Note: the PDK is modified. The flow below ran on ASAP7 with modified .lib files, in which the cells' delays, pin capacitances and power were randomly rescaled. The results are therefore not those of the original ASAP7. The other PDK files (.lef, .gds, wire RC) are unchanged.

**src/rtl/uart_rx_if.sv**
```systemverilog
// Received-byte bus: byte, one-cycle valid strobe and one-cycle frame-error strobe.
interface uart_rx_if;
    logic [7:0] data_dat;
    logic       data_vld;
    logic       frame_err;

    modport master (output data_dat, output data_vld, output frame_err);
    modport slave  (input  data_dat, input  data_vld, input  frame_err);
endinterface

```
**src/rtl/uart_rx.sv**
```systemverilog
// 8N1 UART receiver sampling each bit at mid-bit; valid/frame-error pulse ~2+H+9*bit cycles after start edge.
// No backpressure: each byte is presented for exactly one cycle and held until the next good frame.
module uart_rx #(
    parameter int unsigned c_CYCLES_PER_BIT = 217
) (
    input  logic      i_CLK,
    input  logic      i_RESET,
    input  logic      serial_i,
    uart_rx_if.master rx_o
);

    localparam logic [15:0] LAST = 16'(c_CYCLES_PER_BIT - 1);
    localparam logic [15:0] HALF = 16'((c_CYCLES_PER_BIT - 1) / 2);

    typedef enum logic [2:0] {IDLE, START, DATA, STOP, CLEANUP} state_t;

    state_t      state_q;
    logic        sync1_q, sync2_q;
    logic [15:0] cnt_q;
    logic [2:0]  bit_idx_q;
    logic [7:0]  shreg_q;
    logic [7:0]  data_q;
    logic        vld_q;
    logic        ferr_q;
    logic        rx_s;

    // Synchronizer resets to the idle (high) line level.
    always_ff @(posedge i_CLK or negedge i_RESET) begin
        if (!i_RESET) begin
            sync1_q <= 1'b1;
            sync2_q <= 1'b1;
        end else begin
            sync1_q <= serial_i;
            sync2_q <= sync1_q;
        end
    end

    assign rx_s = sync2_q;

    always_ff @(posedge i_CLK or negedge i_RESET) begin
        if (!i_RESET) begin
            state_q   <= IDLE;
            cnt_q     <= '0;
            bit_idx_q <= '0;
            shreg_q   <= '0;
            data_q    <= '0;
            vld_q     <= 1'b0;
            ferr_q    <= 1'b0;
        end else begin
            vld_q  <= 1'b0;
            ferr_q <= 1'b0;
            case (state_q)
                IDLE: begin
                    cnt_q     <= '0;
                    bit_idx_q <= '0;
                    if (!rx_s) state_q <= START;
                end
                START: begin
                    if (cnt_q == HALF) begin
                        cnt_q   <= '0;
                        state_q <= rx_s ? IDLE : DATA;
                    end else begin
                        cnt_q <= cnt_q + 16'd1;
                    end
                end
                DATA: begin
                    if (cnt_q == LAST) begin
                        cnt_q              <= '0;
                        shreg_q[bit_idx_q] <= rx_s;
                        if (bit_idx_q == 3'd7) state_q <= STOP;
                        else                   bit_idx_q <= bit_idx_q + 3'd1;
                    end else begin
                        cnt_q <= cnt_q + 16'd1;
                    end
                end
                STOP: begin
                    if (cnt_q == LAST) begin
                        cnt_q   <= '0;
                        state_q <= CLEANUP;
                        if (rx_s) begin
                            data_q <= shreg_q;
                            vld_q  <= 1'b1;
                        end else begin
                            ferr_q <= 1'b1;
                        end
                    end else begin
                        cnt_q <= cnt_q + 16'd1;
                    end
                end
                // A break or stuck-low line must go high before another start is accepted.
                CLEANUP: begin
                    cnt_q     <= '0;
                    bit_idx_q <= '0;
                    if (rx_s) state_q <= IDLE;
                end
                default: state_q <= IDLE;
            endcase
        end
    end

    assign rx_o.data_dat  = data_q;
    assign rx_o.data_vld  = vld_q;
    assign rx_o.frame_err = ferr_q;

endmodule

```
**src/flat_wrapper.sv**
```systemverilog
// flat-port wrapper written by rule: the top's interface ports become plain ports
module uart_rx_flat 
#(
    parameter int unsigned c_CYCLES_PER_BIT = 217
)
  (i_CLK, i_RESET, serial_i, rx_o_data_dat, rx_o_data_vld, rx_o_frame_err);
  uart_rx_if rx_o_i ();
  input  logic i_CLK;
  input  logic i_RESET;
  input  logic serial_i;
  output wire logic [$bits(rx_o_i.data_dat)-1:0] rx_o_data_dat;
  output wire logic [$bits(rx_o_i.data_vld)-1:0] rx_o_data_vld;
  output wire logic [$bits(rx_o_i.frame_err)-1:0] rx_o_frame_err;
  assign rx_o_data_dat = rx_o_i.data_dat;
  assign rx_o_data_vld = rx_o_i.data_vld;
  assign rx_o_frame_err = rx_o_i.frame_err;
  uart_rx #(.c_CYCLES_PER_BIT(c_CYCLES_PER_BIT)) u_core (.i_CLK(i_CLK), .i_RESET(i_RESET), .serial_i(serial_i), .rx_o(rx_o_i));
endmodule
```
**config.mk**
```make
export PLATFORM = asap7
export DESIGN_NAME = uart_rx_flat
export DESIGN_NICKNAME = d
export VERILOG_FILES = /design/src/rtl/uart_rx_if.sv /design/src/rtl/uart_rx.sv /design/src/flat_wrapper.sv
export SDC_FILE = /design/constraint.sdc
export NUM_CORES = 1
export LEC_CHECK = 0
export BC_NLDM_LIB_FILES = /design/modified/asap7sc7p5t_AO_RVT_FF_nldm_211120.lib /design/modified/asap7sc7p5t_INVBUF_RVT_FF_nldm_220122.lib /design/modified/asap7sc7p5t_OA_RVT_FF_nldm_211120.lib /design/modified/asap7sc7p5t_SIMPLE_RVT_FF_nldm_211120.lib /design/modified/asap7sc7p5t_SEQ_RVT_FF_nldm_220123.lib
export BUFFER_PORTS_ARGS = -buffer_cell BUFx2_ASAP7_75t_R
export CORE_UTILIZATION = 25
export CORNER = BC
export CTS_CLUSTER_DIAMETER = 5
export DETAILED_ROUTE_END_ITERATION = 16
export PLACE_DENSITY = 0.51
export SYNTH_ARGS = -nofsm -noshare
export SYNTH_HDL_FRONTEND = slang
export SYNTH_SLANG_ARGS = --single-unit
```
**constraint.sdc**
```tcl
# times in ps, capacitances in fF
create_clock -name i_CLK -period 280 [get_ports i_CLK]
set_clock_uncertainty 15 [all_clocks]
set_input_delay 14 -clock i_CLK [delete_from_list [all_inputs] [get_ports i_CLK]]
set_output_delay 14 -clock i_CLK [all_outputs]
set_load 2 [all_outputs]
```
**asap7_excerpts/config.mk**
```make
# From asap7/config.mk (excerpt)
# The design's config.mk overrides what is set with ?=.
export DONT_USE_CELLS          = *x1p*_ASAP7* *xp*_ASAP7*
export DONT_USE_CELLS          += SDF* ICG*
export MIN_ROUTING_LAYER       ?= M2
export MIN_CLK_ROUTING_LAYER   ?= M4
export MAX_ROUTING_LAYER       ?= M7
```
**asap7_excerpts/tech.lef**
```lef
# From asap7/lef/asap7_tech_1x_201209.lef (excerpt)
LAYER M1
  TYPE ROUTING ;
  DIRECTION VERTICAL ;
  PITCH 0.036 ;
  WIDTH 0.018 ;
END M1
LAYER M2
  TYPE ROUTING ;
  DIRECTION HORIZONTAL ;
  WIDTH 0.018 ;
  PITCH 0.045 0.036 ;
END M2
LAYER M3
  TYPE ROUTING ;
  DIRECTION VERTICAL ;
  PITCH 0.036 ;
  WIDTH 0.018 ;
END M3
LAYER M4
  TYPE ROUTING ;
  DIRECTION HORIZONTAL ;
  PITCH 0.048 ;
  WIDTH 0.024 ;
END M4
LAYER M5
  TYPE ROUTING ;
  DIRECTION VERTICAL ;
  PITCH 0.048 ;
  WIDTH 0.024 ;
END M5
LAYER M6
  TYPE ROUTING ;
  DIRECTION HORIZONTAL ;
  PITCH 0.064 ;
  WIDTH 0.032 ;
END M6
LAYER M7
  TYPE ROUTING ;
  DIRECTION VERTICAL ;
  PITCH 0.064 ;
  WIDTH 0.032 ;
  TYPE ROUTING ;
  DIRECTION VERTICAL ;
END M7
# From asap7/lef/asap7sc7p5t_28_R_1x_220121a.lef (excerpt)
SITE asap7sc7p5t
  CLASS CORE ;
  SIZE 0.054 BY 0.270 ;
END asap7sc7p5t
```
**asap7_excerpts/setRC.tcl**
```tcl
# From asap7/setRC.tcl (excerpt)
# Resistance in kohm and capacitance in fF, per um of wire. Final timing uses extracted values instead.
set_layer_rc -layer M2 -resistance 4.62311E-02 -capacitance 1.84542E-01
set_layer_rc -layer M3 -resistance 3.63251E-02 -capacitance 1.53955E-01
set_layer_rc -layer M4 -resistance 2.03083E-02 -capacitance 1.89434E-01
set_layer_rc -layer M5 -resistance 1.93005E-02 -capacitance 1.71593E-01
set_layer_rc -layer M6 -resistance 1.18619E-02 -capacitance 1.76146E-01
set_layer_rc -layer M7 -resistance 1.25311E-02 -capacitance 1.47030E-01
set_wire_rc -signal -resistance 3.23151E-02 -capacitance 1.73323E-01
set_wire_rc -clock -resistance 5.13971E-02 -capacitance 1.44549E-01
```
**asap7_excerpts/modified/cells.lib**
```liberty
/* Modified .lib (not the original ASAP7 values) */
/* Excerpt of the modified library that the flow read. Cells: for some kinds of gate, the type with
   the most instances after synthesis (run 1). It also covers part of the worst setup path after
   layout (run 1). Delay tables are given for some arcs of that path, cut to the rows and columns
   near its slews and loads. The other tables are samples, cut to their first index points. Units
   and nominal conditions, the same in each file, are given once. Other cells, attributes and tables
   are omitted. */
/* /design/modified/asap7sc7p5t_AO_RVT_FF_nldm_211120.lib (modified) */
library (asap7sc7p5t_AO_RVT_FF_nldm_211120) {
  delay_model : table_lookup;
  capacitive_load_unit (1,ff);
  leakage_power_unit : "1pW";
  time_unit : "1ps";
  voltage_unit : "1V";
  nom_voltage : 0.77;
  lu_table_template (delay_template_7x7_x1) {
    variable_1 : input_net_transition;
    variable_2 : total_output_net_capacitance;
  }
  cell (AOI21x1_ASAP7_75t_R) {
    area : 0.11664;
    leakage_power () {
      value : 194.71;
    }
    pin (Y) {
      direction : output;
      function : "(!A1 * !B) + (!A2 * !B)";
      timing () {
        related_pin : "A1";
        timing_sense : negative_unate;
        timing_type : combinational;
        cell_rise (delay_template_7x7_x1) {
          index_1 ("5, 10");
          index_2 ("0.36, 0.72, 1.44");
          values ( \
            "5.7891, 6.79424, 8.70939", \
            "6.7011, 7.81851, 9.76683" \
          );
        }
      }
    }
    pin (A1) {
      direction : input;
      capacitance : 1.32658;
    }
    pin (A2) {
      direction : input;
      capacitance : 1.16605;
    }
    pin (B) {
      direction : input;
      capacitance : 1.32853;
    }
  }
}
/* /design/modified/asap7sc7p5t_INVBUF_RVT_FF_nldm_220122.lib (modified) */
library (asap7sc7p5t_INVBUF_RVT_FF_nldm_211120) {
  lu_table_template (delay_template_7x7_x1) {
    variable_1 : input_net_transition;
    variable_2 : total_output_net_capacitance;
  }
  cell (BUFx2_ASAP7_75t_R) {
    area : 0.0729;
    leakage_power () {
      value : 165.259;
    }
    pin (Y) {
      direction : output;
      function : "A";
      timing () {
        related_pin : "A";
        timing_sense : positive_unate;
        timing_type : combinational;
        cell_rise (delay_template_7x7_x1) {
          index_1 ("5, 10, 20");
          index_2 ("1.44, 2.88");
          values ( \
            "13.8596, 16.3575", \
            "15.525, 18.0165", \
            "18.4763, 20.9522" \
          );
        }
      }
    }
    pin (A) {
      direction : input;
      capacitance : 0.611665;
    }
  }
  cell (INVx1_ASAP7_75t_R) {
    area : 0.04374;
    leakage_power () {
      value : 92.3038;
    }
    pin (Y) {
      direction : output;
      function : "!A";
      timing () {
        related_pin : "A";
        timing_sense : negative_unate;
        timing_type : combinational;
        cell_rise (delay_template_7x7_x1) {
          index_1 ("5, 10");
          index_2 ("0.72, 1.44");
          values ( \
            "4.58177, 6.32393", \
            "5.88563, 7.80744" \
          );
        }
      }
    }
    pin (A) {
      direction : input;
      capacitance : 0.820459;
    }
  }
}
/* /design/modified/asap7sc7p5t_OA_RVT_FF_nldm_211120.lib (modified) */
library (asap7sc7p5t_OA_RVT_FF_nldm_211120) {
  lu_table_template (delay_template_7x7_x1) {
    variable_1 : input_net_transition;
    variable_2 : total_output_net_capacitance;
  }
  cell (OA21x2_ASAP7_75t_R) {
    area : 0.10206;
    leakage_power () {
      value : 250.993;
    }
    pin (Y) {
      direction : output;
      function : "(A1 * B) + (A2 * B)";
      timing () {
        related_pin : "A2";
        timing_sense : positive_unate;
        timing_type : combinational;
        cell_rise (delay_template_7x7_x1) {
          index_1 ("40, 80");
          index_2 ("1.44, 2.88");
          values ( \
            "23.0486, 25.6471", \
            "27.9889, 30.6304" \
          );
        }
      }
    }
    pin (A1) {
      direction : input;
      capacitance : 0.772946;
    }
    pin (A2) {
      direction : input;
      capacitance : 0.810612;
    }
    pin (B) {
      direction : input;
      capacitance : 0.795401;
    }
  }
}
/* /design/modified/asap7sc7p5t_SIMPLE_RVT_FF_nldm_211120.lib (modified) */
library (asap7sc7p5t_SIMPLE_RVT_FF_nldm_250407) {
  lu_table_template (delay_template_7x7) {
    variable_1 : input_net_transition;
    variable_2 : total_output_net_capacitance;
  }
  power_lut_template (power_template_7x7) {
    variable_1 : input_transition_time;
    variable_2 : total_output_net_capacitance;
  }
  cell (AND2x2_ASAP7_75t_R) {
    area : 0.08748;
    cell_leakage_power : 270.513;
    leakage_power () {
      value : 270.513;
    }
    pin (Y) {
      direction : output;
      function : "(A * B)";
    }
    pin (A) {
      direction : input;
      capacitance : 0.610769;
    }
    pin (B) {
      direction : input;
      capacitance : 0.623172;
    }
  }
  cell (AND4x1_ASAP7_75t_R) {
    area : 0.10206;
    pin (Y) {
      direction : output;
      function : "(A * B * C * D)";
      timing () {
        related_pin : "B";
        timing_sense : positive_unate;
        timing_type : combinational;
        cell_rise (delay_template_7x7) {
          index_1 ("20, 40, 80");
          index_2 ("0.72, 1.44");
          values ( \
            "23.449, 26.3575", \
            "26.5823, 29.5745", \
            "31.2691, 34.3272" \
          );
        }
      }
      timing () {
        related_pin : "D";
        timing_sense : positive_unate;
        timing_type : combinational;
        cell_rise (delay_template_7x7) {
          index_1 ("10, 20");
          index_2 ("2.88, 5.76, 11.52, 23.04");
          values ( \
            "30.1566, 38.6389, 54.3289, 84.9497", \
            "31.2029, 39.6891, 55.3762, 86.002" \
          );
        }
      }
    }
    pin (A) {
      direction : input;
      capacitance : 0.710197;
    }
    pin (B) {
      direction : input;
      capacitance : 0.662968;
    }
    pin (C) {
      direction : input;
      capacitance : 0.66108;
    }
    pin (D) {
      direction : input;
      capacitance : 0.68046;
    }
  }
  cell (AND5x2_ASAP7_75t_R) {
    area : 0.2916;
    pin (Y) {
      direction : output;
      function : "(A * B * C * D * E)";
      timing () {
        related_pin : "D";
        timing_sense : positive_unate;
        timing_type : combinational;
        cell_rise (delay_template_7x7) {
          index_1 ("40, 80");
          index_2 ("11.52, 23.04");
          values ( \
            "50.3556, 66.6875", \
            "53.6528, 70.2096" \
          );
        }
      }
    }
    pin (A) {
      direction : input;
      capacitance : 1.17356;
    }
    pin (B) {
      direction : input;
      capacitance : 1.12169;
    }
    pin (C) {
      direction : input;
      capacitance : 1.15602;
    }
    pin (D) {
      direction : input;
      capacitance : 1.12006;
    }
    pin (E) {
      direction : input;
      capacitance : 1.1074;
    }
  }
  cell (NAND2x1_ASAP7_75t_R) {
    area : 0.08748;
    cell_leakage_power : 102.962;
    leakage_power () {
      value : 102.962;
    }
    pin (Y) {
      direction : output;
      function : "(!A) + (!B)";
      timing () {
        related_pin : "A";
        timing_sense : negative_unate;
        timing_type : combinational;
        cell_rise (delay_template_7x7) {
          index_1 ("5, 10");
          index_2 ("0.72, 1.44, 2.88");
          values ( \
            "5.66111, 7.12276, 9.96399", \
            "6.85761, 8.32799, 11.1886" \
          );
        }
      }
      internal_power () {
        related_pin : "B";
        rise_power (power_template_7x7) {
          index_1 ("5, 10, 20");
          index_2 ("0.72, 1.44, 2.88");
          values ( \
            "0.163165, 0.178392, 0.192325", \
            "0.148816, 0.162027, 0.177394", \
            "0.143743, 0.151647, 0.16225" \
          );
        }
      }
    }
    pin (A) {
      direction : input;
      capacitance : 1.0574;
    }
    pin (B) {
      direction : input;
      capacitance : 1.05894;
    }
  }
  cell (NOR2x1_ASAP7_75t_R) {
    area : 0.08748;
    cell_leakage_power : 119.728;
    leakage_power () {
      value : 119.728;
    }
    pin (Y) {
      direction : output;
      function : "(!A * !B)";
      timing () {
        related_pin : "A";
        timing_sense : negative_unate;
        timing_type : combinational;
        cell_rise (delay_template_7x7) {
          index_1 ("5, 10, 20");
          index_2 ("0.72, 1.44");
          values ( \
            "8.44325, 10.794", \
            "9.95984, 12.3856", \
            "11.9137, 14.8059" \
          );
        }
      }
    }
    pin (A) {
      direction : input;
      capacitance : 1.06765;
    }
    pin (B) {
      direction : input;
      capacitance : 1.08211;
    }
  }
  cell (OR4x1_ASAP7_75t_R) {
    area : 0.10206;
    cell_leakage_power : 104.484;
    leakage_power () {
      value : 104.484;
    }
    pin (Y) {
      direction : output;
      function : "(A) + (B) + (C) + (D)";
      timing () {
        related_pin : "A";
        timing_sense : positive_unate;
        timing_type : combinational;
        cell_rise (delay_template_7x7) {
          index_1 ("5, 10");
          index_2 ("0.72, 1.44, 2.88");
          values ( \
            "8.25666, 9.96144, 13.1586", \
            "9.4364, 11.1432, 14.3498" \
          );
        }
      }
      internal_power () {
        related_pin : "D";
        rise_power (power_template_7x7) {
          index_1 ("5, 10");
          index_2 ("0.72, 1.44");
          values ( \
            "0.199864, 0.206372", \
            "0.198133, 0.204748" \
          );
        }
      }
    }
    pin (A) {
      direction : input;
      capacitance : 0.867148;
    }
    pin (B) {
      direction : input;
      capacitance : 0.810011;
    }
    pin (C) {
      direction : input;
      capacitance : 0.808281;
    }
    pin (D) {
      direction : input;
      capacitance : 0.832185;
    }
  }
  cell (TIEHIx1_ASAP7_75t_R) {
    area : 0.04374;
    cell_leakage_power : 1.54807;
    leakage_power () {
      value : 1.54807;
    }
    pin (H) {
      direction : output;
      function : "1";
    }
  }
  cell (XOR2x2_ASAP7_75t_R) {
    area : 0.16038;
    cell_leakage_power : 466.851;
    leakage_power () {
      value : 466.851;
    }
    pin (Y) {
      direction : output;
      function : "(A * !B) + (!A * B)";
      timing () {
        related_pin : "A";
        timing_sense : non_unate;
        timing_type : combinational;
        cell_rise (delay_template_7x7) {
          index_1 ("5, 10, 20");
          index_2 ("1.44, 2.88");
          values ( \
            "23.4709, 26.0977", \
            "24.9618, 27.5928", \
            "27.5547, 30.1879" \
          );
        }
      }
    }
    pin (A) {
      direction : input;
      capacitance : 1.22487;
    }
    pin (B) {
      direction : input;
      capacitance : 1.33054;
    }
  }
}
/* /design/modified/asap7sc7p5t_SEQ_RVT_FF_nldm_220123.lib (modified) */
library (asap7sc7p5t_SEQ_RVT_FF_nldm_220123) {
  lu_table_template (delay_template_7x7) {
    variable_1 : input_net_transition;
    variable_2 : total_output_net_capacitance;
  }
  power_lut_template (passive_power_template_7x1) {
    variable_1 : input_transition_time;
  }
  cell (DFFASRHQNx1_ASAP7_75t_R) {
    area : 0.37908;
    leakage_power () {
      value : 360.368;
    }
    pin (QN) {
      direction : output;
      function : "IQN";
      timing () {
        related_pin : "CLK";
        timing_sense : non_unate;
        timing_type : rising_edge;
        cell_rise (delay_template_7x7) {
          index_1 ("10, 20");
          index_2 ("2.88, 5.76, 11.52");
          values ( \
            "59.7917, 71.8868, 92.5118", \
            "63.1764, 75.2751, 95.8924" \
          );
        }
      }
    }
    pin (CLK) {
      direction : input;
      capacitance : 0.447805;
      internal_power () {
        when : "(!D * !RESETN * !SETN * !QN)";
        rise_power (passive_power_template_7x1) {
          index_1 ("5, 10, 20");
          values ( \
            "0.28098, 0.276914, 0.272976" \
          );
        }
      }
    }
    pin (D) {
      direction : input;
      capacitance : 0.554852;
    }
    pin (RESETN) {
      direction : input;
      capacitance : 0.714589;
    }
    pin (SETN) {
      direction : input;
      capacitance : 1.03637;
    }
    ff (IQN,IQNN) {
      clear : "!SETN";
      clocked_on : "CLK";
      next_state : "!D";
      preset : "!RESETN";
    }
  }
}
```
Results with the modified .lib:
-- Yosys cells after proc, flatten, opt, wreduce, memory -nomap -nowiden
Cells that the tools add are included.
- logic and storage cells: 60
- bits in registers: 42
- bits of input ports: 3
- output and inout port bits: 10
- $add $sub $neg: 2
- reduce and logical (&&, ||, !) cells: 10
- equal/unequal tests: 14
- muxes and demuxes: 23
- magnitude comparators: 2
- operators with widths (operator ; number):
    $pmux W16 S3 ; 1
    $mux W16 ; 2
    $mux W3 ; 8
    $add A16 B1 Y16 const B ; 1
    $eq A16 B7 Y1 const B ; 1
    $eq A16 B8 Y1 const B ; 1
    $pmux W3 S5 ; 1
    $ne A2 B1 Y1 const B ; 5
    $bwmux W8 ; 1
    $mux W1 ; 7
    $eq A3 B2 Y1 const B ; 2
    $eq A3 B3 Y1 const B ; 2
    $pmux W3 S2 ; 1
    $reduce_and A3 Y1 ; 2
    $reduce_and A6 Y1 ; 1
    $lt A3 B4 Y1 const B ; 1
    $ne A2 B2 Y1 const B ; 2
    $reduce_or A2 Y1 ; 2
    $add A3 B1 Y3 const B ; 1
    $demux W1 S3 ; 1
    $eq A3 B1 Y1 const B ; 1
    $ge A3 B1 Y1 const B ; 1
    $logic_not A3 Y1 ; 1
    $reduce_bool A3 Y1 ; 1
    4 further kinds ; 4

-- Depth between registers and ports, before layout
Gate-level depths: netlist (run 1).
- depth after elaboration: 5
- mapped depth: 8
- mapped depth without buffers: 5

-- Least setup slack after synthesis (run 1)
No wires, ideal clock.
- kind: flip-flop to flip-flop
- start point: register u_core.cnt_q[8]
- end point: register u_core.data_q[0], in the netlist u_core.rx_o.data_dat[0]
- cell stages (with the launch flop): 7
- clock period less this slack: 247.4 ps
- setup time: 18.3 ps
- data required time: 246.7 ps
- path buffers: 2
- slack: 32.6 ps
- data arrival time: 214.1 ps
- cells stage by stage: DFFASRHQNx1 AND4x1 AND4x1 BUFx6f AND5x2 BUFx12f OA21x2
- word-level cells in the longest chain between the ends: 2
- ends and longest elaborated chain (item ; line ; RTL):
    start: declaration ; uart_rx.sv:19 ; logic [15:0] cnt_q;
    start signal: assignment ; uart_rx.sv:63 ; cnt_q <= cnt_q + 16'd1;
    start signal: assignment ; uart_rx.sv:73 ; cnt_q <= cnt_q + 16'd1;
    start signal: assignment ; uart_rx.sv:87 ; cnt_q <= cnt_q + 16'd1;
    $eq A16 B8 Y1 ; uart_rx.sv:77 ; if (cnt_q == LAST) begin
    $reduce_and A3 Y1 (no line) ; -- ;
    end signal: assignment ; uart_rx.sv:81 ; data_q <= shreg_q;
    end: declaration ; uart_rx.sv:22 ; logic [7:0] data_q;
Every way passes these cells.
A chain may end at the register's enable or synchronous reset.

-- Final worst setup path (run 1)
- start point: register u_core.cnt_q[13]
- end point: register u_core.data_q[3], in the netlist u_core.rx_o.data_dat[3]
The elaborated chain is that of the path after synthesis.

-- Use of the excerpt's cells after synthesis (run 1)
- instances and area (library cell ; number ; area (sq um)):
    DFFASRHQNx1 ; 42 ; 15.921
    INVx1 ; 21 ; 0.919
    NAND2x1 ; 18 ; 1.575
    AND2x2 ; 15 ; 1.312
    OR4x1 ; 14 ; 1.429
    OA21x2 ; 10 ; 1.021
    AOI21x1 ; 9 ; 1.050
    BUFx2 ; 9 ; 0.656
    XOR2x2 ; 7 ; 1.123
    AND4x1 ; 6 ; 0.612
    NOR2x1 ; 5 ; 0.437
    AND5x2 ; 1 ; 0.292
    TIEHIx1 ; 1 ; 0.044
    types not in the excerpt (17) ; 66 ; 7.188
    total ; 224 ; 33.578

-- Worst setup path after layout (run 1), arc by arc
Loads are pin plus wire capacitance. Wire resistance can move a delay away from a plain table lookup.
- kind: flip-flop to flip-flop
- launch clock arrival: 45.9 ps
- arcs (library cell ; arc ; edge in and out ; wire delay to the input (ps) ; input slew (ps) ; output load (fF) ; arc delay (ps)):
    DFFASRHQNx1 ; CLK->QN ; rise->rise ; 0.0 ; 18.6 ; 3.04 ; 63.3
    AND4x1 ; B->Y ; rise->rise ; 0.2 ; 35.7 ; 1.10 ; 27.5
    AND4x1 ; D->Y ; rise->rise ; 0.1 ; 13.2 ; 8.05 ; 44.9
    AND5x2 ; D->Y ; rise->rise ; 0.7 ; 55.2 ; 17.45 ; 56.5
    OA21x2 ; A2->Y ; rise->rise ; 7.5 ; 69.0 ; 0.76 ; 25.4
- data arrival time: 272.1 ps
- data required time: 296.5 ps
- slack: 24.4 ps

Results with the modified .lib:
==> results_dict.tcl, run 1 <==
set metrics [dict create \
    status "finished, final reports clean" \
    cp_cell_sequence "AND4x1, AND4x1, AND5x2, OA21x2" \
    drcViolationCount 0 \
    path_clk_slew_ps 19 \
    synthArstFlopShare_pct 100 \
    grt_pass1_vias 2096 \
    area_growth_pct 19.1 \
    cp-start-kind "flip-flop" \
    layout.cells.non_filler 379 \
    post_dp_cell_area_um2 38.3 \
    holdBufCountCts 11 \
    postCtsSetupBuffers 0 \
    tritoncts "built" \
    ys_seq_elements 42 \
    ir_worst_vdd_v 0.00203 \
    yosysWarnings 1 \
    post-route-period-util_pct 91.3 \
    wl_m4_um 37 \
    insertion_delay_ps 47 \
    clockBufferDepth 2 \
    fmax_ghz 3.91 \
    ant_nets 0 \
    synth.most_common_cell "DFFASRHQNx1" \
    synth_area_um2 33.6 \
    power_density_nw_per_um2 5930 \
    h-tree-depth 2 \
    diodes 0 \
    ys_seq_area_share_pct 47.4 \
    synth_cell_types 30 \
    finalHoldViolCount 0 \
    finalWeightedCongestion 0.549 \
    die_x_um 13.6 \
    num_rows 42 \
    layout.nets 297 \
    wl_per_cell_um 1.56 \
    die_area_um2 185 \
    hpwl_um 397 \
    power.leakage_nw 43.9 \
    placed_cells 360 \
    synthTopCellsByArea "DFFASRHQNx1, NAND2x1, OR4x1" \
    cp.arrival_ps 272 \
    setup_viol 0 \
    dr.pass1.iters 3 \
    synth_top_area_share_pct 47.4 \
    final_cell_area_um2 40.0 \
    dr_wl_m3_um 300 \
    cap_violations 0 \
    rsz0062_at_grt "no" \
    min_path_type "in2async" \
    grt_max_degree 41 \
    synth-main-ff-cell "DFFASRHQNx1" \
    finalCriticalPeriod_ps 256 \
    syn_avg_cell_area_um2 0.150 \
    cp_slowest_cell "DFFASRHQNx1" \
    initialDrtViolationCount 52 \
    grt.overflow.total 0 \
    start_util_pct 25.6 \
    drt_wl_total_um 591 \
    clkSinkCount 42 \
    cp.required_ps 296 \
    critPathKind "reg2reg" \
    post_cts_resized 0 \
    wl_m2_um 243 \
    cp_common_cell "AND4x1" \
    synth_cells 224 \
    grt_pass1_wl_um 1010 \
    synthTopCellsByCount "DFFASRHQNx1, INVx1, NAND2x1" \
    path_max_fanout 17 \
    cts_buffers 5 \
    vias 2238 \
    tns_ps 0 \
    portBuffers 12 \
    cpLargestDelayFamily "simple AND/OR/NAND/NOR gates" \
    critPathMaxStageDelay_ps 63 \
    root_buffer "BUFx4" \
    coreArea_um2 131 \
    finalMaxSlewViolations 0 \
    yosys.area.top_type "DFFASRHQNx1" \
    max-slew-margin-rel_pct 59.5 \
    crit_buf_inv 0 \
    die_h_um 13.6 \
    grt_use_total_pct 4.24 \
    worst_pin_slew_ps 130 \
    via_per_inst 5.91 \
    end_kind "flip-flop" \
    drive_gt1_share_pct 30.5 \
    num_io_pins 13 \
]
==> sequential cells by signal (all words and copies together) (netlist names) <==
register,cells
u_core.bit_idx_q,3
u_core.cnt_q,16
u_core.rx_o.data_dat,8
u_core.rx_o.data_vld,1
u_core.rx_o.frame_err,1
u_core.rx_s,1
u_core.shreg_q,8
u_core.state_q,3
u_core.sync1_q,1
==> power breakdown <==
part	internal [W]	switching (W)	total, W
sequential	0.000109	0.000000442	0.000109
combinational	0.00000260	0.0000111	0.0000138
clock	0.0000419	0.0000723	0.000114
==> stage by stage <==
stage          utilization [%]  setup slack [ps]  power (W)  hold WS [ps]
4_1_cts                   30.5              25.1   0.000242          3.52
6_report                  30.5              24.4   0.000237          6.78
3_3_place_gp              29.3              32.3   0.000124         -1.00
5_1_grt                   30.5              17.8   0.000249          5.43
2_1_floorplan                -              32.6   0.000119         -33.2
3_5_place_dp              29.3              27.5   0.000124        -0.953
==> final cells by class <==
| type | count | area (um2) |
|---|---|---|
| clock buffers | 7 | 0.802 |
| clock inverters | 1 | 0.0583 |
| fillers | 628 | 91.1 |
| inverters | 21 | 0.919 |
| multi-input cells | 143 | 14.9 |
| flip-flops and latches | 42 | 15.9 |
| well taps | 84 | 2.45 |
| tie cells | 42 | 1.84 |
| repair buffers | 39 | 3.08 |
==> logic make-up after synthesis <==
| family | count (synthesis) | synth area share [%] |
|---|---|---|
| AND/OR/NAND/NOR | 98 | 28.4 |
| AO/OA/AOI/OAI | 36 | 11.8 |
| XOR/XNOR | 9 | 4.30 |
| flip-flops | 42 | 47.4 |
| buffers and inverters | 38 | 7.99 |
| other | 1 | 0.130 |
==> tightest hold or removal path: cells and delay by family <==
family | cells | cell delay (ps)
buffers and inverters | 6 | 80
==> layout by cell type, fill, tap and decap left out, drive strengths merged, types with 9 or more instances in the layout <==
| master | synthesis | routed |
|---|---|---|
| AND2 | 15 | 15 |
| TIEHI | 1 | 42 |
| AOI21 | 9 | 9 |
| AND3 | 13 | 13 |
| BUF | 17 | 46 |
| DFFASRHQN | 42 | 42 |
| OR3 | 10 | 10 |
| OA21 | 10 | 10 |
| OR4 | 14 | 14 |
| NAND2 | 18 | 18 |
| INV | 21 | 22 |
==> worst paths after layout <==
path                                              startpoint                             endpoint  slack, ps  cells past startpoint
worst max-delay path            u_core.cnt_q[13]$_DFFE_PN0P_  u_core.rx_o.data_dat[3]$_DFFE_PN0P_         24                      4
worst max register to register  u_core.cnt_q[13]$_DFFE_PN0P_  u_core.rx_o.data_dat[3]$_DFFE_PN0P_         24                      4
worst min-delay path                                 i_RESET                u_core.rx_s$_DFF_PN1_          7                      6
worst min register to register      u_core.sync1_q$_DFF_PN1_                u_core.rx_s$_DFF_PN1_         23                      1
max in group asynchronous                            i_RESET         u_core.cnt_q[11]$_DFFE_PN0P_        186                      6
min in group i_CLK                                  serial_i             u_core.sync1_q$_DFF_PN1_         12                      6
==> metal layers <==
metal  global-route usage, %  up-vias  part of all wire (%)
M1                         -      872                     -
M2                      9.57     1265                    41
M3                      8.54       89                    51
M4                      1.41       12                   6.3
M5                      1.17        0                   1.7
M6                         0        0                     0
M7                         0        -                     0
(Power assumes the default switching activity.)
==> inputs of run 2 (changes only) <==
--- a/config.mk
+++ b/config.mk
@@ -11,6 +11,7 @@
 export CORNER = BC
 export CTS_CLUSTER_DIAMETER = 5
 export DETAILED_ROUTE_END_ITERATION = 16
+export GPL_TIMING_DRIVEN = 0
 export PLACE_DENSITY = 0.51
 export SYNTH_ARGS = -nofsm -noshare
 export SYNTH_HDL_FRONTEND = slang
Results with the modified .lib:
==> run 2 against run 1 <==
Compared with the run above:
- power fell by 6.4%
- via count rose by 0.49%
- sequential share of layout area fell by 0.17 points
- non-clock buffer count rose by 1
- critical path depth rose by 2
- sequential power barely moved
- core utilization rose by 0.13 points
- critical path type unchanged
- critical endpoint is now u_core.rx_o.data_dat[7]$_DFFE_PN0P_
- largest cell class unchanged
==> results_dict.tcl, run 2 (synthesis gave the netlist of run 1 again) <==
set metrics [dict create \
    swShare_pct 37.2 \
    cp_cell_sequence "AND4x1, AND4x1, BUFx6f, AND5x2, BUFx12f, OA21x2" \
    coreArea_um2 131 \
    num_rows 42 \
    fmax_ghz 3.76 \
    vias 2249 \
    cp-start-kind "flip-flop" \
    power_density_nw_per_um2 5530 \
    internal-power_w 0.000139 \
    worst_pin_slew_ps 131 \
    seqCellArea_um2 15.9 \
    fillers 617 \
    drive_gt1_share_pct 30.4 \
    die_area_um2 185 \
    num_io_pins 13 \
    ant_nets 0 \
    critPathKind "reg2reg" \
    portBuffers 12 \
    power.share.combinational_pct 6.2 \
    die_x_um 13.6 \
    clkSinkCount 42 \
    final_cell_mix "DFFASRHQNx1, TIEHIx1, BUFx2" \
    cp.required_ps 295 \
    ir_worst_vdd_v 0.00174 \
    finalCriticalPeriod_ps 266 \
    diodes 0 \
    grt_max_degree 41 \
    tns_ps 0 \
    grt.overflow.total 0 \
    min_path_type "in2async" \
    drcViolationCount 0 \
    wl_per_cell_um 1.56 \
    multi_input_area_um2 14.9 \
    start_util_pct 25.6 \
    cp_slowest_cell "DFFASRHQNx1" \
    finalMaxSlewViolations 0 \
    grt_pass1_vias 2092 \
    clkPwrFrac_pct 44.7 \
    finalHoldViolCount 0 \
    setup.worst_path.start "u_core.cnt_q[8]$_DFFE_PN0P_" \
    h-tree-depth 2 \
    max-slew-margin-rel_pct 59.1 \
    top_register "u_core.cnt_q" \
    finalWeightedCongestion 0.527 \
    hpwl_um 396 \
    critPathMaxStageDelay_ps 73 \
    cp_common_cell "AND4x1" \
    root_buffer "BUFx4" \
    cts_buffers 5 \
    largest_reg_flops 16 \
    hold_slack_ps 5.10 \
    cp.arrival_ps 281 \
    layout.nets 298 \
    cap_violations 0 \
    status "finished, final reports clean" \
    rsz0062_at_grt "no" \
    via_per_inst 5.92 \
    postCtsSetupBuffers 0 \
    path_max_fanout 10 \
    tritoncts "built" \
    initialDrtViolationCount 72 \
    final_cell_area_um2 40.2 \
    rr_startpoint "u_core.cnt_q[8]$_DFFE_PN0P_" \
    post_dp_cell_area_um2 38.7 \
    grt_use_total_pct 4.27 \
    clockBufferDepth 2 \
    post-route-period-util_pct 95.0 \
    seqPwrFrac_pct 49.1 \
    grt_pass1_wl_um 1010 \
    die_h_um 13.6 \
    power.leakage_nw 44.4 \
    layout.cells.non_filler 380 \
    area_growth_pct 19.6 \
    placed_cells 361 \
    insertion_delay_ps 46 \
    dr.pass1.iters 3 \
    drt_wl_total_um 593 \
    end_kind "flip-flop" \
    setup_viol 0 \
    path_clk_slew_ps 19 \
    p_sw_w 0.0000826 \
]
run 2: cell count changes in the layout (fill, tap and decap cells not counted):
cell	before	now
BUFx12f	0	1
BUFx2	23	32
BUFx3	16	3
BUFx6f	2	4
INVx1	21	22
INVx2	1	2
run 2: layout make-up:
cell class	count	area share, %
multi-input combinational	143	37.2
tap	84	6.10
tie	42	4.57
inverter	21	2.29
clock inverter	3	0.399
timing repair buffer	23	4.17
sequential	42	39.6
buffer	17	4.39
clock buffer	5	1.27
run 2: final timing paths:
check	to	slack (ps)	cells past startpoint
max	u_core.rx_o.data_dat[7]$_DFFE_PN0P_	14	6
min	u_core.sync1_q$_DFF_PN1_	5	6
max reg2reg	u_core.rx_o.data_dat[7]$_DFFE_PN0P_	14	6
min reg2reg	u_core.rx_s$_DFF_PN1_	23	1
max in group asynchronous	u_core.cnt_q[3]$_DFFE_PN0P_	186	6
min in group i_CLK	u_core.sync1_q$_DFF_PN1_	12	6
run 2: metrics by stage:
stage                     util [%]  setup slack (ps)  total power, W
after global routing          30.7              6.45        0.000233
after global placement        29.5              18.0        0.000124
after CTS                     30.7              13.1        0.000226
after floorplan                  -              32.6        0.000119
final                         30.7              13.9        0.000222
after detailed placement      29.5              16.9        0.000124
run 2: routing by layer:
metal,GRT usage (%),vias to the layer above,wire length [um]
M4,1.45,12,37
M3,8.42,78,293
M7,0,-,0
M6,0,0,0
M2,9.89,1285,252
M1,-,874,-
M5,1.06,0,9
run 2: power by group through the flow:
| stage | Clock [W] | Sequential [W] | Combinational, W |
|---|---|---|---|
| CTS | 0.000103 | 0.000109 | 0.0000138 |
| floorplan | 0 | 0.000112 | 0.00000640 |
| detailed placement | 0 | 0.000112 | 0.0000112 |
| finish | 0.0000992 | 0.000109 | 0.0000137 |
| global placement | 0 | 0.000112 | 0.0000112 |
| global route | 0.000109 | 0.000109 | 0.0000152 |
run 2: worst max-delay path: cells and delay by family, from the launching register on:
| kind | cells | cell delay (ps) |
|---|---|---|
| buffers and inverters | 2 | 41 |
| and+or+nand+nor | 3 | 100 |
| DFF | 1 | 73 |
| AOI/OAI and AO/OA | 1 | 16 |
run 2: timing repair:
item,CTS,global route
hold buffers,11,0
hold endpoints to repair,43,0
resized for setup,0,0
==> inputs of run 3 (changes only) <==
--- a/config.mk
+++ b/config.mk
@@ -7,6 +7,7 @@
 export LEC_CHECK = 0
 export BC_NLDM_LIB_FILES = /design/modified/asap7sc7p5t_AO_RVT_FF_nldm_211120.lib /design/modified/asap7sc7p5t_INVBUF_RVT_FF_nldm_220122.lib /design/modified/asap7sc7p5t_OA_RVT_FF_nldm_211120.lib /design/modified/asap7sc7p5t_SIMPLE_RVT_FF_nldm_211120.lib /design/modified/asap7sc7p5t_SEQ_RVT_FF_nldm_220123.lib
 export BUFFER_PORTS_ARGS = -buffer_cell BUFx2_ASAP7_75t_R
+export CORE_MARGIN = 1.5
 export CORE_UTILIZATION = 25
 export CORNER = BC
 export CTS_CLUSTER_DIAMETER = 5
Results with the modified .lib:
==> run 3 against run 2 <==
Compared with the run above:
- hold slack about the same
- sequential share of layout area down 0.31 points
- non-clock buffer count unchanged
- fmax down 2.5%
- clock power up 29%
- largest power group is now the clock network
- via count down 2.1%
==> results_dict.tcl, run 3 (synthesis gave the netlist of run 1 again) <==
set metrics [dict create \
    die_area_um2 213 \
    cp_common_cell "AND4x1" \
    num_io_pins 13 \
    postCtsSetupBuffers 0 \
    min_path_type "in2async" \
    drcViolationCount 0 \
    tns_ps 0 \
    finalCriticalPeriod_ps 273 \
    num_rows 42 \
    path_clk_slew_ps 24 \
    status "finished, final reports clean" \
    cap_violations 0 \
    cts_buffers 5 \
    ant_nets 0 \
    portBuffers 12 \
    h-tree-depth 2 \
    wl_per_cell_um 1.55 \
    max-slew-margin-rel_pct 58.9 \
    power.share.combinational_pct 5.5 \
    power_density_nw_per_um2 6190 \
    tritoncts "built" \
    clkPwrFrac_pct 51.1 \
    insertion_delay_ps 49 \
    top_register "u_core.cnt_q" \
    grt.overflow.total 0 \
    holdBufCountCts 11 \
    clkSinkCount 42 \
    via_per_inst 5.79 \
    power.leakage_nw 45.1 \
    post-route-period-util_pct 97.4 \
    fmax_ghz 3.67 \
    coreArea_um2 131 \
    drive_gt1_share_pct 30.7 \
    p_sw_w 0.0000916 \
    start_util_pct 25.6 \
    layout.nets 298 \
    critPathKind "reg2reg" \
    setup_ws_ps 7.16 \
    critPathMaxStageDelay_ps 75 \
    cp_cell_sequence "AND4x1, AND4x1, BUFx6f, AND5x2, BUFx12f, OA21x2" \
    post_cts_resized 0 \
    initialDrtViolationCount 58 \
    grt_pass1_vias 1984 \
    cp.required_ps 297 \
    diodes 0 \
    cp_slowest_cell "DFFASRHQNx1" \
    root_buffer "BUFx4" \
    cp.arrival_ps 290 \
    drt_wl_total_um 588 \
    clockBufferDepth 2 \
    finalWeightedCongestion 0.546 \
    die_h_um 14.6 \
    hold_slack_ps 5.09 \
    post_dp_cell_area_um2 38.7 \
    ir_worst_vdd_v 0.00162 \
    grt_pass1_wl_um 962 \
    final_cell_mix "DFFASRHQNx1, TIEHIx1, BUFx2" \
    setup_viol 0 \
    grt_use_total_pct 3.49 \
    internal-power_w 0.000159 \
    vias 2202 \
    cp-start-kind "flip-flop" \
    seqPwrFrac_pct 43.4 \
    area_growth_pct 20.6 \
    finalHoldViolCount 0 \
    finish.utilization_pct 30.9 \
    final_cell_area_um2 40.5 \
    hpwl_um 397 \
    end_kind "flip-flop" \
    largest_reg_flops 16 \
    place_ws_ps 17.0 \
    swShare_pct 36.5 \
    finalMaxSlewViolations 0 \
    grt_max_degree 41 \
    dr.pass1.iters 2 \
    path_max_fanout 10 \
    worst_pin_slew_ps 132 \
    rsz0062_at_grt "no" \
    die_x_um 14.6 \
]
==> run 3: power groups by stage <==
stage / clock, W / sequential [W] / combinational (W)
floorplan: 0 / 0.000112 / 0.00000640
global placement: 0 / 0.000112 / 0.0000113
detailed placement: 0 / 0.000112 / 0.0000113
CTS: 0.000132 / 0.000109 / 0.0000138
global route: 0.000138 / 0.000109 / 0.0000153
finish: 0.000128 / 0.000109 / 0.0000138
==> run 3: per-layer routing <==
layer,wire length (um),share of wire [%],vias to the layer above,global-route usage (%)
M7,0,0,-,0
M6,0,0,0,0
M3,294,50,58,6.92
M5,9,1.5,0,0.792
M2,258,44,1257,8.05
M4,25,4.3,13,1.23
M1,-,-,874,-
==> run 3: path summary, 6_finish.rpt <==
path	from	to	slack (ps)	cells past startpoint
min in group i_CLK	serial_i	u_core.sync1_q$_DFF_PN1_	11	6
max	u_core.cnt_q[8]$_DFFE_PN0P_	u_core.rx_o.data_dat[7]$_DFFE_PN0P_	7	6
max in group asynchronous	i_RESET	u_core.cnt_q[15]$_DFFE_PN0P_	186	6
min	i_RESET	u_core.rx_s$_DFF_PN1_	5	6
min reg2reg	u_core.sync1_q$_DFF_PN1_	u_core.rx_s$_DFF_PN1_	22	1
max reg2reg	u_core.cnt_q[8]$_DFFE_PN0P_	u_core.rx_o.data_dat[7]$_DFFE_PN0P_	7	6
==> run 3: layout make-up <==
cell class | count | area (um2)
Fill cell | 577 | 90.6
Sequential cell | 42 | 15.9
Multi-Input combinational cell | 143 | 14.9
Tap cell | 84 | 2.45
Tie cell | 42 | 1.84
Buffer | 17 | 1.76
Timing Repair Buffer | 23 | 1.68
Inverter | 21 | 0.919
Clock buffer | 6 | 0.831
Clock inverter | 2 | 0.160
==> run 3: worst max-delay path, delay by kind of cell (launching register included) <==
kind,cells,cell delay (ps)
flip-flops,1,75
AO/OA/AOI/OAI,1,16
AND/OR/NAND/NOR,3,103
buffers and inverters,2,41
==> run 3: through the flow <==
stage	cells	total power [W]
2_1_floorplan	265	0.000119
3_3_place_gp	361	0.000124
3_5_place_dp	361	0.000124
4_1_cts	380	0.000255
5_1_grt	380	0.000262
6_report	380	0.000251
